[config.mk]
export PLATFORM = asap7
export DESIGN_NAME = z80_im2_ack_master
export DESIGN_NICKNAME = d
export VERILOG_FILES = /design/src/rtl/z80_im2_ack_master_pkg.sv /design/src/rtl/z80_im2_ack_master_sync2.sv /design/src/rtl/z80_im2_ack_master.sv
export SDC_FILE = /design/constraint.sdc
export NUM_CORES = 1
export LEC_CHECK = 0
export ABC_AREA = 1
export BUFFER_PORTS_ARGS = -buffer_cell BUFx2_ASAP7_75t_R
export CAP_MARGIN = 0
export CORE_UTILIZATION = 55
export CORNER = TC
export CTS_BUF_LIST = BUFx2_ASAP7_75t_R
export DETAILED_ROUTE_END_ITERATION = 12
export PLACE_DENSITY_LB_ADDON = 0.3
export REMOVE_ABC_BUFFERS = 1
export SYNTH_ARGS = -nofsm -noshare
export SYNTH_HDL_FRONTEND = slang
export SYNTH_SLANG_ARGS = --single-unit
export TNS_END_PERCENT = 20
[constraint.sdc]
# times in ps, capacitances in fF
create_clock -name CLK -period 273 [get_ports CLK]
set_input_delay 13.65 -clock CLK [delete_from_list [all_inputs] [get_ports CLK]]
set_output_delay 13.65 -clock CLK [all_outputs]
set_load 2 [all_outputs]
[src/rtl/z80_im2_ack_master_pkg.sv]
// Shared definitions for the Z80 IM2 acknowledge master and the daisy-chain peripheral side.
package z80_im2_ack_master_pkg;

  typedef enum logic [2:0] {
    ST_IDLE,
    ST_ACK_M1,
    ST_ACK_IORQ,
    ST_ACK_END,
    ST_RF1,
    ST_GAP1,
    ST_RF2,
    ST_GAP2
  } state_e;

  localparam logic [7:0] OP_ED = 8'hED;
  localparam logic [7:0] OP_4D = 8'h4D;
  localparam logic [7:0] OP_CB = 8'hCB;

  localparam int CNT_W = 4;

endpackage

[src/rtl/z80_im2_ack_master_sync2.sv]
// Two-flop level synchroniser; resets to the inactive-high level of INT_n.
module z80_sync2 (
  input  logic CLK,
  input  logic RESET,
  input  logic i_d,
  output logic o_q
);

  logic r_s1;
  logic r_s2;

  always_ff @(posedge CLK) begin
    if (RESET) begin
      r_s1 <= 1'b1;
      r_s2 <= 1'b1;
    end else begin
      r_s1 <= i_d;
      r_s2 <= r_s1;
    end
  end

  assign o_q = r_s2;

endmodule

[src/rtl/z80_im2_ack_master.sv]
// Z80 IM2 bus master: runs the interrupt-acknowledge cycle and replays RETI (ED 4D) fetches.
// Define Z80_WAIT_EN to let WAIT_n stretch the final strobe clock of IORQ/opcode-fetch phases.
module z80_im2_ack_master
  import z80_im2_ack_master_pkg::*;
#(
  parameter int ACK_WAIT  = 2,
  parameter int FETCH_CYC = 2
) (
  input  logic        CLK,
  input  logic        RESET,
  input  logic        INT_n,
  input  logic [7:0]  DI,
  input  logic        WAIT_n,
  output logic [7:0]  DO,
  output logic        M1_n,
  output logic        IORQ_n,
  output logic        RD_n,
  output logic        IEI_TOP,
  input  logic        IE,
  input  logic [7:0]  I_REG,
  input  logic        RETI_REQ,
  output logic        VEC_VALID,
  output logic [15:0] VEC_ADDR,
  output logic        RETI_DONE,
  output logic        BUSY
);

  localparam logic [CNT_W-1:0] ACK_LOAD   = CNT_W'(ACK_WAIT - 1);
  localparam logic [CNT_W-1:0] FETCH_LOAD = CNT_W'(FETCH_CYC - 1);

  state_e           r_state;
  logic [CNT_W-1:0] r_cnt;
  logic             r_reti_pend;
  logic             r_m1_n;
  logic             r_iorq_n;
  logic             r_rd_n;
  logic [7:0]       r_do;
  logic             r_vec_valid;
  logic [15:0]      r_vec_addr;
  logic             r_reti_done;
  logic             w_int_s;
  logic             w_wait_ok;
  logic             w_reti;
  logic             w_strobe_end;

  z80_sync2 u_int_sync (
    .CLK   (CLK),
    .RESET (RESET),
    .i_d   (INT_n),
    .o_q   (w_int_s)
  );

`ifdef Z80_WAIT_EN
  assign w_wait_ok = WAIT_n;
`else
  logic w_unused_wait_n;
  assign w_unused_wait_n = WAIT_n;
  assign w_wait_ok       = 1'b1;
`endif

  assign w_reti       = RETI_REQ | r_reti_pend;
  assign w_strobe_end = (r_cnt == '0) && w_wait_ok;

  always_ff @(posedge CLK) begin
    if (RESET) begin
      r_state     <= ST_IDLE;
      r_cnt       <= '0;
      r_reti_pend <= 1'b0;
      r_m1_n      <= 1'b1;
      r_iorq_n    <= 1'b1;
      r_rd_n      <= 1'b1;
      r_do        <= 8'h00;
      r_vec_valid <= 1'b0;
      r_vec_addr  <= 16'h0000;
      r_reti_done <= 1'b0;
    end else begin
      r_vec_valid <= 1'b0;
      r_reti_done <= 1'b0;
      if (RETI_REQ && (r_state != ST_IDLE)) r_reti_pend <= 1'b1;

      case (r_state)
        // RETI wins over a pending interrupt so the chain releases IEO first.
        ST_IDLE: begin
          if (w_reti) begin
            r_reti_pend <= 1'b0;
            r_state     <= ST_RF1;
            r_m1_n      <= 1'b0;
            r_rd_n      <= 1'b0;
            r_do        <= OP_ED;
            r_cnt       <= FETCH_LOAD;
          end else if (IE && !w_int_s) begin
            r_state <= ST_ACK_M1;
            r_m1_n  <= 1'b0;
          end
        end
        ST_ACK_M1: begin
          r_state  <= ST_ACK_IORQ;
          r_iorq_n <= 1'b0;
          r_cnt    <= ACK_LOAD;
        end
        ST_ACK_IORQ: begin
          if (r_cnt != '0) begin
            r_cnt <= r_cnt - 1'b1;
          end else if (w_strobe_end) begin
            r_state     <= ST_ACK_END;
            r_m1_n      <= 1'b1;
            r_iorq_n    <= 1'b1;
            r_vec_valid <= 1'b1;
            r_vec_addr  <= {I_REG, DI[7:1], 1'b0};
          end
        end
        ST_ACK_END: r_state <= ST_IDLE;
        ST_RF1: begin
          if (r_cnt != '0) begin
            r_cnt <= r_cnt - 1'b1;
          end else if (w_strobe_end) begin
            r_state <= ST_GAP1;
            r_m1_n  <= 1'b1;
            r_rd_n  <= 1'b1;
          end
        end
        // DO keeps ED through the gap so the byte is stable at the rising M1_n edge.
        ST_GAP1: begin
          r_state <= ST_RF2;
          r_m1_n  <= 1'b0;
          r_rd_n  <= 1'b0;
          r_do    <= OP_4D;
          r_cnt   <= FETCH_LOAD;
        end
        ST_RF2: begin
          if (r_cnt != '0) begin
            r_cnt <= r_cnt - 1'b1;
          end else if (w_strobe_end) begin
            r_state     <= ST_GAP2;
            r_m1_n      <= 1'b1;
            r_rd_n      <= 1'b1;
            r_reti_done <= 1'b1;
          end
        end
        ST_GAP2: begin
          r_state <= ST_IDLE;
          r_do    <= 8'h00;
        end
        default: r_state <= ST_IDLE;
      endcase
    end
  end

  assign DO        = r_do;
  assign M1_n      = r_m1_n;
  assign IORQ_n    = r_iorq_n;
  assign RD_n      = r_rd_n;
  assign IEI_TOP   = 1'b1;
  assign VEC_VALID = r_vec_valid;
  assign VEC_ADDR  = r_vec_addr;
  assign RETI_DONE = r_reti_done;
  assign BUSY      = (r_state != ST_IDLE);

endmodule

[asap7_excerpts/config.mk]
# Excerpt of asap7/config.mk
# A value set with ?= is a default, which the design's own settings replace.
export DONT_USE_CELLS          = *x1p*_ASAP7* *xp*_ASAP7*
export DONT_USE_CELLS          += SDF* ICG*
export IO_PLACER_H             ?= M4
export IO_PLACER_V             ?= M5
export PLACE_DENSITY ?= 0.60
export MIN_ROUTING_LAYER       ?= M2
export MIN_CLK_ROUTING_LAYER   ?= M4
export MAX_ROUTING_LAYER       ?= M7
[asap7_excerpts/tech.lef]
# Excerpt of asap7/lef/asap7_tech_1x_201209.lef
LAYER M1
  TYPE ROUTING ;
  DIRECTION VERTICAL ;
  PITCH 0.036 ;
  WIDTH 0.018 ;
END M1
LAYER M2
  TYPE ROUTING ;
  DIRECTION HORIZONTAL ;
  WIDTH 0.018 ;
  PITCH 0.045 0.036 ;
END M2
LAYER M3
  TYPE ROUTING ;
  DIRECTION VERTICAL ;
  PITCH 0.036 ;
  WIDTH 0.018 ;
END M3
LAYER M4
  TYPE ROUTING ;
  DIRECTION HORIZONTAL ;
  PITCH 0.048 ;
  WIDTH 0.024 ;
END M4
LAYER M5
  TYPE ROUTING ;
  DIRECTION VERTICAL ;
  PITCH 0.048 ;
  WIDTH 0.024 ;
END M5
LAYER M6
  TYPE ROUTING ;
  DIRECTION HORIZONTAL ;
  PITCH 0.064 ;
  WIDTH 0.032 ;
END M6
LAYER M7
  TYPE ROUTING ;
  DIRECTION VERTICAL ;
  PITCH 0.064 ;
  WIDTH 0.032 ;
  TYPE ROUTING ;
  DIRECTION VERTICAL ;
END M7
# Excerpt of asap7/lef/asap7sc7p5t_28_R_1x_220121a.lef
SITE asap7sc7p5t
  CLASS CORE ;
  SIZE 0.054 BY 0.270 ;
END asap7sc7p5t
[asap7_excerpts/setRC.tcl]
# Excerpt of asap7/setRC.tcl
# kohm/um and fF/um, for estimates until the routed wires are extracted.
set_layer_rc -layer M2 -resistance 4.62311E-02 -capacitance 1.84542E-01
set_layer_rc -layer M3 -resistance 3.63251E-02 -capacitance 1.53955E-01
set_layer_rc -layer M4 -resistance 2.03083E-02 -capacitance 1.89434E-01
set_layer_rc -layer M5 -resistance 1.93005E-02 -capacitance 1.71593E-01
set_layer_rc -layer M6 -resistance 1.18619E-02 -capacitance 1.76146E-01
set_layer_rc -layer M7 -resistance 1.25311E-02 -capacitance 1.47030E-01
set_wire_rc -signal -resistance 3.23151E-02 -capacitance 1.73323E-01
set_wire_rc -clock -resistance 5.13971E-02 -capacitance 1.44549E-01
[asap7_excerpts/cells.lib]
/* Parts of the Liberty data used for synthesis and timing (excerpt, values as in the source).
   Cells: for some kinds of gate, the type with the most total area after synthesis. It also covers
   part of the worst setup path after layout. Delay tables are given for some arcs of that path.
   Units and nominal conditions, the same in each file, are given once. Other cells, attributes and
   tables are omitted. */
/* asap7/lib/NLDM/asap7sc7p5t_AO_RVT_TT_nldm_211120.lib.gz */
library (asap7sc7p5t_AO_RVT_TT_nldm_211120) {
  delay_model : table_lookup;
  capacitive_load_unit (1,ff);
  leakage_power_unit : "1pW";
  time_unit : "1ps";
  voltage_unit : "1V";
  nom_temperature : 25;
  nom_voltage : 0.7;
  operating_conditions (PVT_0P7V_25C) {
    process : 1;
    temperature : 25;
    voltage : 0.7;
  }
  cell (AOI21x1_ASAP7_75t_R) {
    area : 0.11664;
    leakage_power () {
      value : 126.959;
    }
    pin (Y) {
      direction : output;
      function : "(!A1 * !B) + (!A2 * !B)";
    }
    pin (A1) {
      direction : input;
      capacitance : 1.11252;
      rise_capacitance : 1.09883;
      fall_capacitance : 1.11252;
    }
    pin (A2) {
      direction : input;
      capacitance : 0.963289;
      rise_capacitance : 0.963289;
      fall_capacitance : 0.962465;
    }
    pin (B) {
      direction : input;
      capacitance : 1.13437;
      rise_capacitance : 1.13437;
      fall_capacitance : 1.1324;
    }
  }
}
/* asap7/lib/NLDM/asap7sc7p5t_INVBUF_RVT_TT_nldm_220122.lib.gz */
library (asap7sc7p5t_INVBUF_RVT_TT_nldm_211120) {
  lu_table_template (delay_template_7x7_x1) {
    variable_1 : input_net_transition;
    variable_2 : total_output_net_capacitance;
  }
  cell (BUFx2_ASAP7_75t_R) {
    area : 0.0729;
    pin (Y) {
      direction : output;
      function : "A";
      timing () {
        related_pin : "A";
        timing_sense : positive_unate;
        timing_type : combinational;
        cell_rise (delay_template_7x7_x1) {
          index_1 ("5, 10, 20, 40, 80, 160, 320");
          index_2 ("1.44, 2.88, 5.76, 11.52, 23.04, 46.08, 92.16");
          values ( \
            "17.1391, 20.4947, 26.5415, 38.1179, 60.9729, 106.576, 197.685", \
            "18.9382, 22.2233, 28.3809, 39.8884, 62.7182, 108.327, 199.436", \
            "22.2077, 25.515, 31.5351, 43.0399, 65.9169, 111.526, 202.637", \
            "27.6291, 31.04, 37.1229, 48.6769, 71.4952, 117.088, 208.215", \
            "34.9755, 38.488, 44.615, 56.2311, 79.1033, 124.755, 215.846", \
            "44.65, 48.4698, 54.6971, 66.3408, 89.2373, 135.164, 226.117", \
            "56.8816, 61.3067, 67.9985, 79.7046, 102.412, 148.057, 239.265" \
          );
        }
      }
    }
    pin (A) {
      direction : input;
      capacitance : 0.534279;
      rise_capacitance : 0.534279;
      fall_capacitance : 0.53423;
    }
  }
  cell (INVx1_ASAP7_75t_R) {
    area : 0.04374;
    leakage_power () {
      value : 51.1588;
    }
    pin (Y) {
      direction : output;
      function : "!A";
    }
    pin (A) {
      direction : input;
      capacitance : 0.619928;
      rise_capacitance : 0.619928;
      fall_capacitance : 0.619647;
    }
  }
}
/* asap7/lib/NLDM/asap7sc7p5t_SEQ_RVT_TT_nldm_220123.lib */
library (asap7sc7p5t_SEQ_RVT_TT_nldm_220123) {
  cell (DFFHQNx1_ASAP7_75t_R) {
    area : 0.2916;
    leakage_power () {
      value : 229.737;
    }
    pin (QN) {
      direction : output;
      function : "IQN";
    }
    pin (CLK) {
      direction : input;
      capacitance : 0.474736;
      rise_capacitance : 0.474467;
      fall_capacitance : 0.474736;
    }
    pin (D) {
      direction : input;
      capacitance : 0.558822;
      rise_capacitance : 0.558822;
      fall_capacitance : 0.555706;
    }
    ff (IQN,IQNN) {
      clocked_on : "CLK";
      next_state : "!D";
    }
  }
}
/* asap7/lib/NLDM/asap7sc7p5t_SIMPLE_RVT_TT_nldm_211120.lib.gz */
library (asap7sc7p5t_SIMPLE_RVT_TT_nldm_211120) {
  lu_table_template (delay_template_7x7_x1) {
    variable_1 : input_net_transition;
    variable_2 : total_output_net_capacitance;
  }
  cell (NAND2x1_ASAP7_75t_R) {
    area : 0.08748;
    leakage_power () {
      value : 91.2355;
    }
    pin (Y) {
      direction : output;
      function : "(!A) + (!B)";
    }
    pin (A) {
      direction : input;
      capacitance : 0.990183;
      rise_capacitance : 0.990183;
      fall_capacitance : 0.953971;
    }
    pin (B) {
      direction : input;
      capacitance : 0.990331;
      rise_capacitance : 0.988843;
      fall_capacitance : 0.990331;
    }
  }
  cell (NAND3x2_ASAP7_75t_R) {
    area : 0.2916;
    pin (Y) {
      direction : output;
      function : "(!A) + (!B) + (!C)";
      timing () {
        related_pin : "B";
        timing_sense : negative_unate;
        timing_type : combinational;
        cell_rise (delay_template_7x7_x1) {
          index_1 ("5, 10, 20, 40, 80, 160, 320");
          index_2 ("1.44, 2.88, 5.76, 11.52, 23.04, 46.08, 92.16");
          values ( \
            "12.5566, 15.6118, 21.5359, 33.1688, 56.2466, 102.274, 194.247", \
            "14.2226, 17.2823, 23.2594, 34.9479, 57.9799, 104.003, 195.996", \
            "17.7702, 20.8976, 26.8154, 38.4774, 61.6238, 107.719, 199.506", \
            "23.8288, 27.7696, 34.2778, 45.954, 69.0456, 115.086, 206.636", \
            "32.7911, 37.8482, 46.7584, 60.8962, 84.2731, 129.578, 221.84", \
            "45.7105, 52.463, 64.6676, 83.5787, 113.244, 160.205, 251.754", \
            "65.3356, 74.6282, 90.7735, 115.779, 157.229, 218.026, 312.83" \
          );
        }
      }
    }
    pin (A) {
      direction : input;
      capacitance : 2.64384;
      rise_capacitance : 2.63564;
      fall_capacitance : 2.64384;
    }
    pin (B) {
      direction : input;
      capacitance : 2.58437;
      rise_capacitance : 2.58437;
      fall_capacitance : 2.48256;
    }
    pin (C) {
      direction : input;
      capacitance : 2.38467;
      rise_capacitance : 2.38467;
      fall_capacitance : 2.26772;
    }
  }
  cell (NOR2x1_ASAP7_75t_R) {
    area : 0.08748;
    leakage_power () {
      value : 82.0628;
    }
    pin (Y) {
      direction : output;
      function : "(!A * !B)";
    }
    pin (A) {
      direction : input;
      capacitance : 1.00136;
      rise_capacitance : 0.963743;
      fall_capacitance : 1.00136;
    }
    pin (B) {
      direction : input;
      capacitance : 1.01718;
      rise_capacitance : 1.01718;
      fall_capacitance : 1.01471;
    }
  }
}
# --- Cells and area after synthesis, for the excerpt's cell types ---
synth_cell_usage:
  columns: ["cell", "n", "total_area_um2"]
  rows:
  - ["DFFHQNx1", 32, 9.331]
  - ["NAND2x1", 38, 3.324]
  - ["AOI21x1", 13, 1.516]
  - ["INVx1", 24, 1.050]
  - ["NOR2x1", 10, 0.875]
  - ["BUFx2", 8, 0.583]
  - ["NAND3x2", 1, 0.292]
  - ["types not in the excerpt (21)", 73, 8.879]
  - ["all cells", 199, 25.850]

# --- Slew, load and delay along the final worst setup path ---
# Extracted parasitics: loads include the wires, and delays are computed at the effective capacitance, not at the whole load.
layout_launch:
  path_kind: "register -> output"
  launch_clk_at_ps: 49.4
layout_path_arcs:
  columns: ["cell", "arc", "edges", "input_wire_delay_ps", "input_transition_ps", "output_load_fF", "cell_delay_ps", "t_out_ps"]
  rows:
  - ["DFFHQNx1", "CLK to QN", "rise to fall", 0.0, 28.9, 8.15, 86.9, 136.2]
  - ["BUFx3", "A to Y", "fall to fall", 0.6, 71.9, 3.62, 38.5, 175.4]
  - ["NAND3x2", "B to Y", "fall to rise", 0.2, 15.3, 4.23, 21.9, 197.5]
  - ["BUFx2", "A to Y", "rise to rise", 0.1, 37.2, 2.17, 28.5, 226.1]
layout_path_end:
  t_arrival_ps: 226.3
  t_required_ps: 259.4
  slack_ps: 33.0

==> results by stage <==
STA:
- Setup repair after global routing left no endpoint under its margin.
- Setup violations remaining at the end of the flow were counted as 0.
- Headroom to the max-slew limit came out at 73.4%.
- Subtracting the final worst setup slack from the clock period gives 240 ps.
- Hold timing on the final database bottoms out at a slack of 3.38 ps.
- Setup slack closes at 33.0 ps.
- The total negative setup slack is 0 ps.
- Of the available clock period, the critical path in the final layout requires 87.9%.
- The number of pins exceeding their max-slew limit in the final report was 0.
- The post-route clock skew is 4.64 ps.
- The slew at the pin closest to its max-slew limit is 85.0 ps.
- The count of final hold-check violations was 0.
- The peak clock frequency supported by timing is 4170 MHz.

Yosys:
- After synthesis, the largest family of logic cells by area is simple AND/OR/NAND/NOR gates.
- For this run, the number of Yosys warnings is 1.
- After Yosys synthesis, XOR and XNOR cells account for 0% of the synthesized area.
- The synthesized-area fraction occupied by adder cells is 0%.
- The register bit total from synthesis is 32.
- The post-synthesis sequential area ratio is 36.1%.
- The average footprint of a synthesized cell is 0.130 um2.
- The number of distinct library cells after synthesis is 28.
- The synthesized netlist devotes 11.2% of its cell area to compound gates.
- The number of instances in the synthesized netlist is 199.
- The cell area that synthesis handed to floorplanning was 25.9 um2.
- The post-synthesis share of cell area spent on and, or, nand and nor gates is 38.5%.

Layout:
- The top cell types in the final layout, fill and taps aside, are BUFx2, NAND2x1, DFFHQNx1.
- The number of nets in the finished design is 300.
- The fraction of final layout cells with drive strength greater than 1 is 49.1%.
- The repair_antennas step left the layout with diodes totalling 0.
- The most common cell after layout, fill and taps aside is BUFx2.
- With fillers left out, the area of the finished cells amounts to 32.6 um2.
- Compared with the post-synthesis result, the final layout area differs by 26.2%.
- The final core utilization is 71.0%.

Worst setup path:
- By startpoint and endpoint, the worst setup path is classified as reg2out.
- For the worst setup path, the data arrival time is 226 ps.
- The slowest cell on the critical path is DFFHQNx1.
- The required time at the worst-slack endpoint is 259 ps.
- The critical path goes through BUFx3, NAND3x2, BUFx2.
- The cell depth of the worst flop-to-flop path is 6.
- The worst setup path is launched from a register.
- The worst stage delay on the critical path is 87 ps.
- The kind of capture point of the worst setup path is an output pin.
- The largest fanout on the critical path is 7.

Drt:
- After detailed routing, the number of remaining DRC violations is 0.
- The antenna violation net count after detailed routing is 0.
- The via count of the routed design is 1727.
- The number of iterations in the first detailed-routing pass is 2.
- Wires add up to 427 um.
- After detailed routing, the average wire length per cell comes to 1.30 um.
- The initial DRC count is 25.
- Using the TritonRoute via totals, the vias-per-cell ratio works out to 5.25.

Placement:
- Once detailed placement completed, the half-perimeter wirelength came to 307 um.
- At the placement stage, the worst setup path has a slack of 36.1 ps.
- During placement, the flow inserted port buffers numbering 46.
- The post-place instance area is 29.6 um2.
- The final RePlAce weighted congestion is 0.508.

Floorplan:
- The die outline height is 8.86 um.
- The die covers 78.4 um2.
- The floorplan step set the die width to 8.86 um.
- The area of the core region is 45.9 um2.
- The number of standard-cell rows in the floorplan is 25.
- The starting density of the core is 56.3%.
- 53 I/O pins were placed.

Global routing:
- The via count of the first global-routing pass was 1779.
- The first global-routing pass estimated 730 um of wire.
- The overall track demand over capacity in global routing is 7.34%.
- The remaining global-route overflow is 0.
- The largest net degree at the start of global routing is 17.

Min path:
- Along the worst hold path, the cell count comes to 4.
- In this run the worst hold path is classified as in2reg.

Power:
- The worst vdd rail ir drop is 3.99 mV.
- The leakage power is 28.6 nW.
- Power spread over the standard cell area amounts to 18300 nW/um2.

Clock network:
- The number of clock sinks is 32.
- The count of H-tree levels built during CTS is 2.
- The number of setup buffers added after CTS is 0.
- The later pin in the worst-skew pair is clocked with a latency of 51 ps.
- In this run the clock root is driven by a BUFx2.
- No sink is reached through more buffers than the 2 on the longest clock path.
- The CTS tree is done.
- Post-CTS repair changed the size of 0 cells.
- The number of clock buffers inserted by TritonCTS is 5.
- The clock transition at the registers of the reported paths is 29 ps.
- The count of hold-fix buffers inserted at cts is 33.

Run status:
- The run finished with clean final reports.

Flow run:
- The max-cap check violation count is 0.
==> state kept, by name, indices dropped and copies added, names as in the netlist, 2 cells and up <==
name	cells
r_cnt	4
VEC_ADDR	15
DO	2
r_state	3
==> power breakdown <==
part | leakage, nW | switching, W | internal, W
combinational | 20.9 | 0.000185 | 0.000114
clock | 0.537 | 0.0000476 | 0.0000247
sequential | 7.09 | 0.0000319 | 0.000192
total | 28.6 | 0.000264 | 0.000331
==> metrics by stage <==
step                cells  power (W)
detailed placement    288   0.000524
finish                329   0.000596
global placement      288   0.000522
floorplan             186   0.000458
global route          329   0.000618
CTS                   329   0.000598
==> layout make-up <==
class                      instances  area [um2]
tie                                4       0.175
fill                             220        13.3
multi-input combinational        113        12.9
clock inverter                     2       0.131
sequential                        32        9.33
inverter                          37        1.82
tap                               50        1.46
timing repair buffer              85        6.40
clock buffer                       6       0.437
==> routing by layer <==
layer,routed length [um],vias up,track usage (%)
M4,31,31,3.41
M6,0,0,0
M1,-,736,-
M5,28,0,3.35
M2,153,884,13.9
M3,213,76,15.1
M7,0,-,0
==> final timing paths <==
check | endpoint | slack [ps] | startpoint
worst max register to register | r_cnt[2] | 33 | r_state[1]
worst max-delay path | BUSY | 33 | r_state[0]
worst min register to register | u_int_sync.o_q | 42 | u_int_sync.r_s1
worst min-delay path | r_reti_pend | 3 | RETI_REQ
==> worst max-delay path: cells and delay by family, from the launching register on <==
family,cells,cell delay [ps]
flops,1,87
buf+inv,2,67
simple gates,1,22
==> kinds of logic after synthesis <==
kind of cell	count (synthesis)
simple gates	88
buf+inv	52
flops	32
compound gates	25
other cells	2
==> cells in the mapped netlist <==
library cell	count	area share (%)
NAND3x2	1	1.1
NAND3x1	7	4.3
INVx3	1	0.28
NAND2x2	21	12
NOR2x1	10	3.4
INVx2	12	2.7
NOR3x1	1	0.62
BUFx4f	1	0.45
BUFx3	1	0.34
OR2x2	1	0.34
BUFx6f	3	1.7
AND3x1	3	1.0
AO21x1	1	0.34
TIEHIx1	1	0.17
AND2x2	2	0.68
OAI21x1	7	3.2
NAND2x1	38	13
AND3x4	1	0.79
OA21x2	3	1.2
TIELOx1	1	0.17
BUFx12f	2	2.0
NOR2x2	2	1.1
AND4x1	1	0.39
AOI211x1	1	0.68
AOI21x1	13	5.9
BUFx2	8	2.3
DFFHQNx1	32	36
INVx1	24	4.1
(Power assumes the default switching activity.)
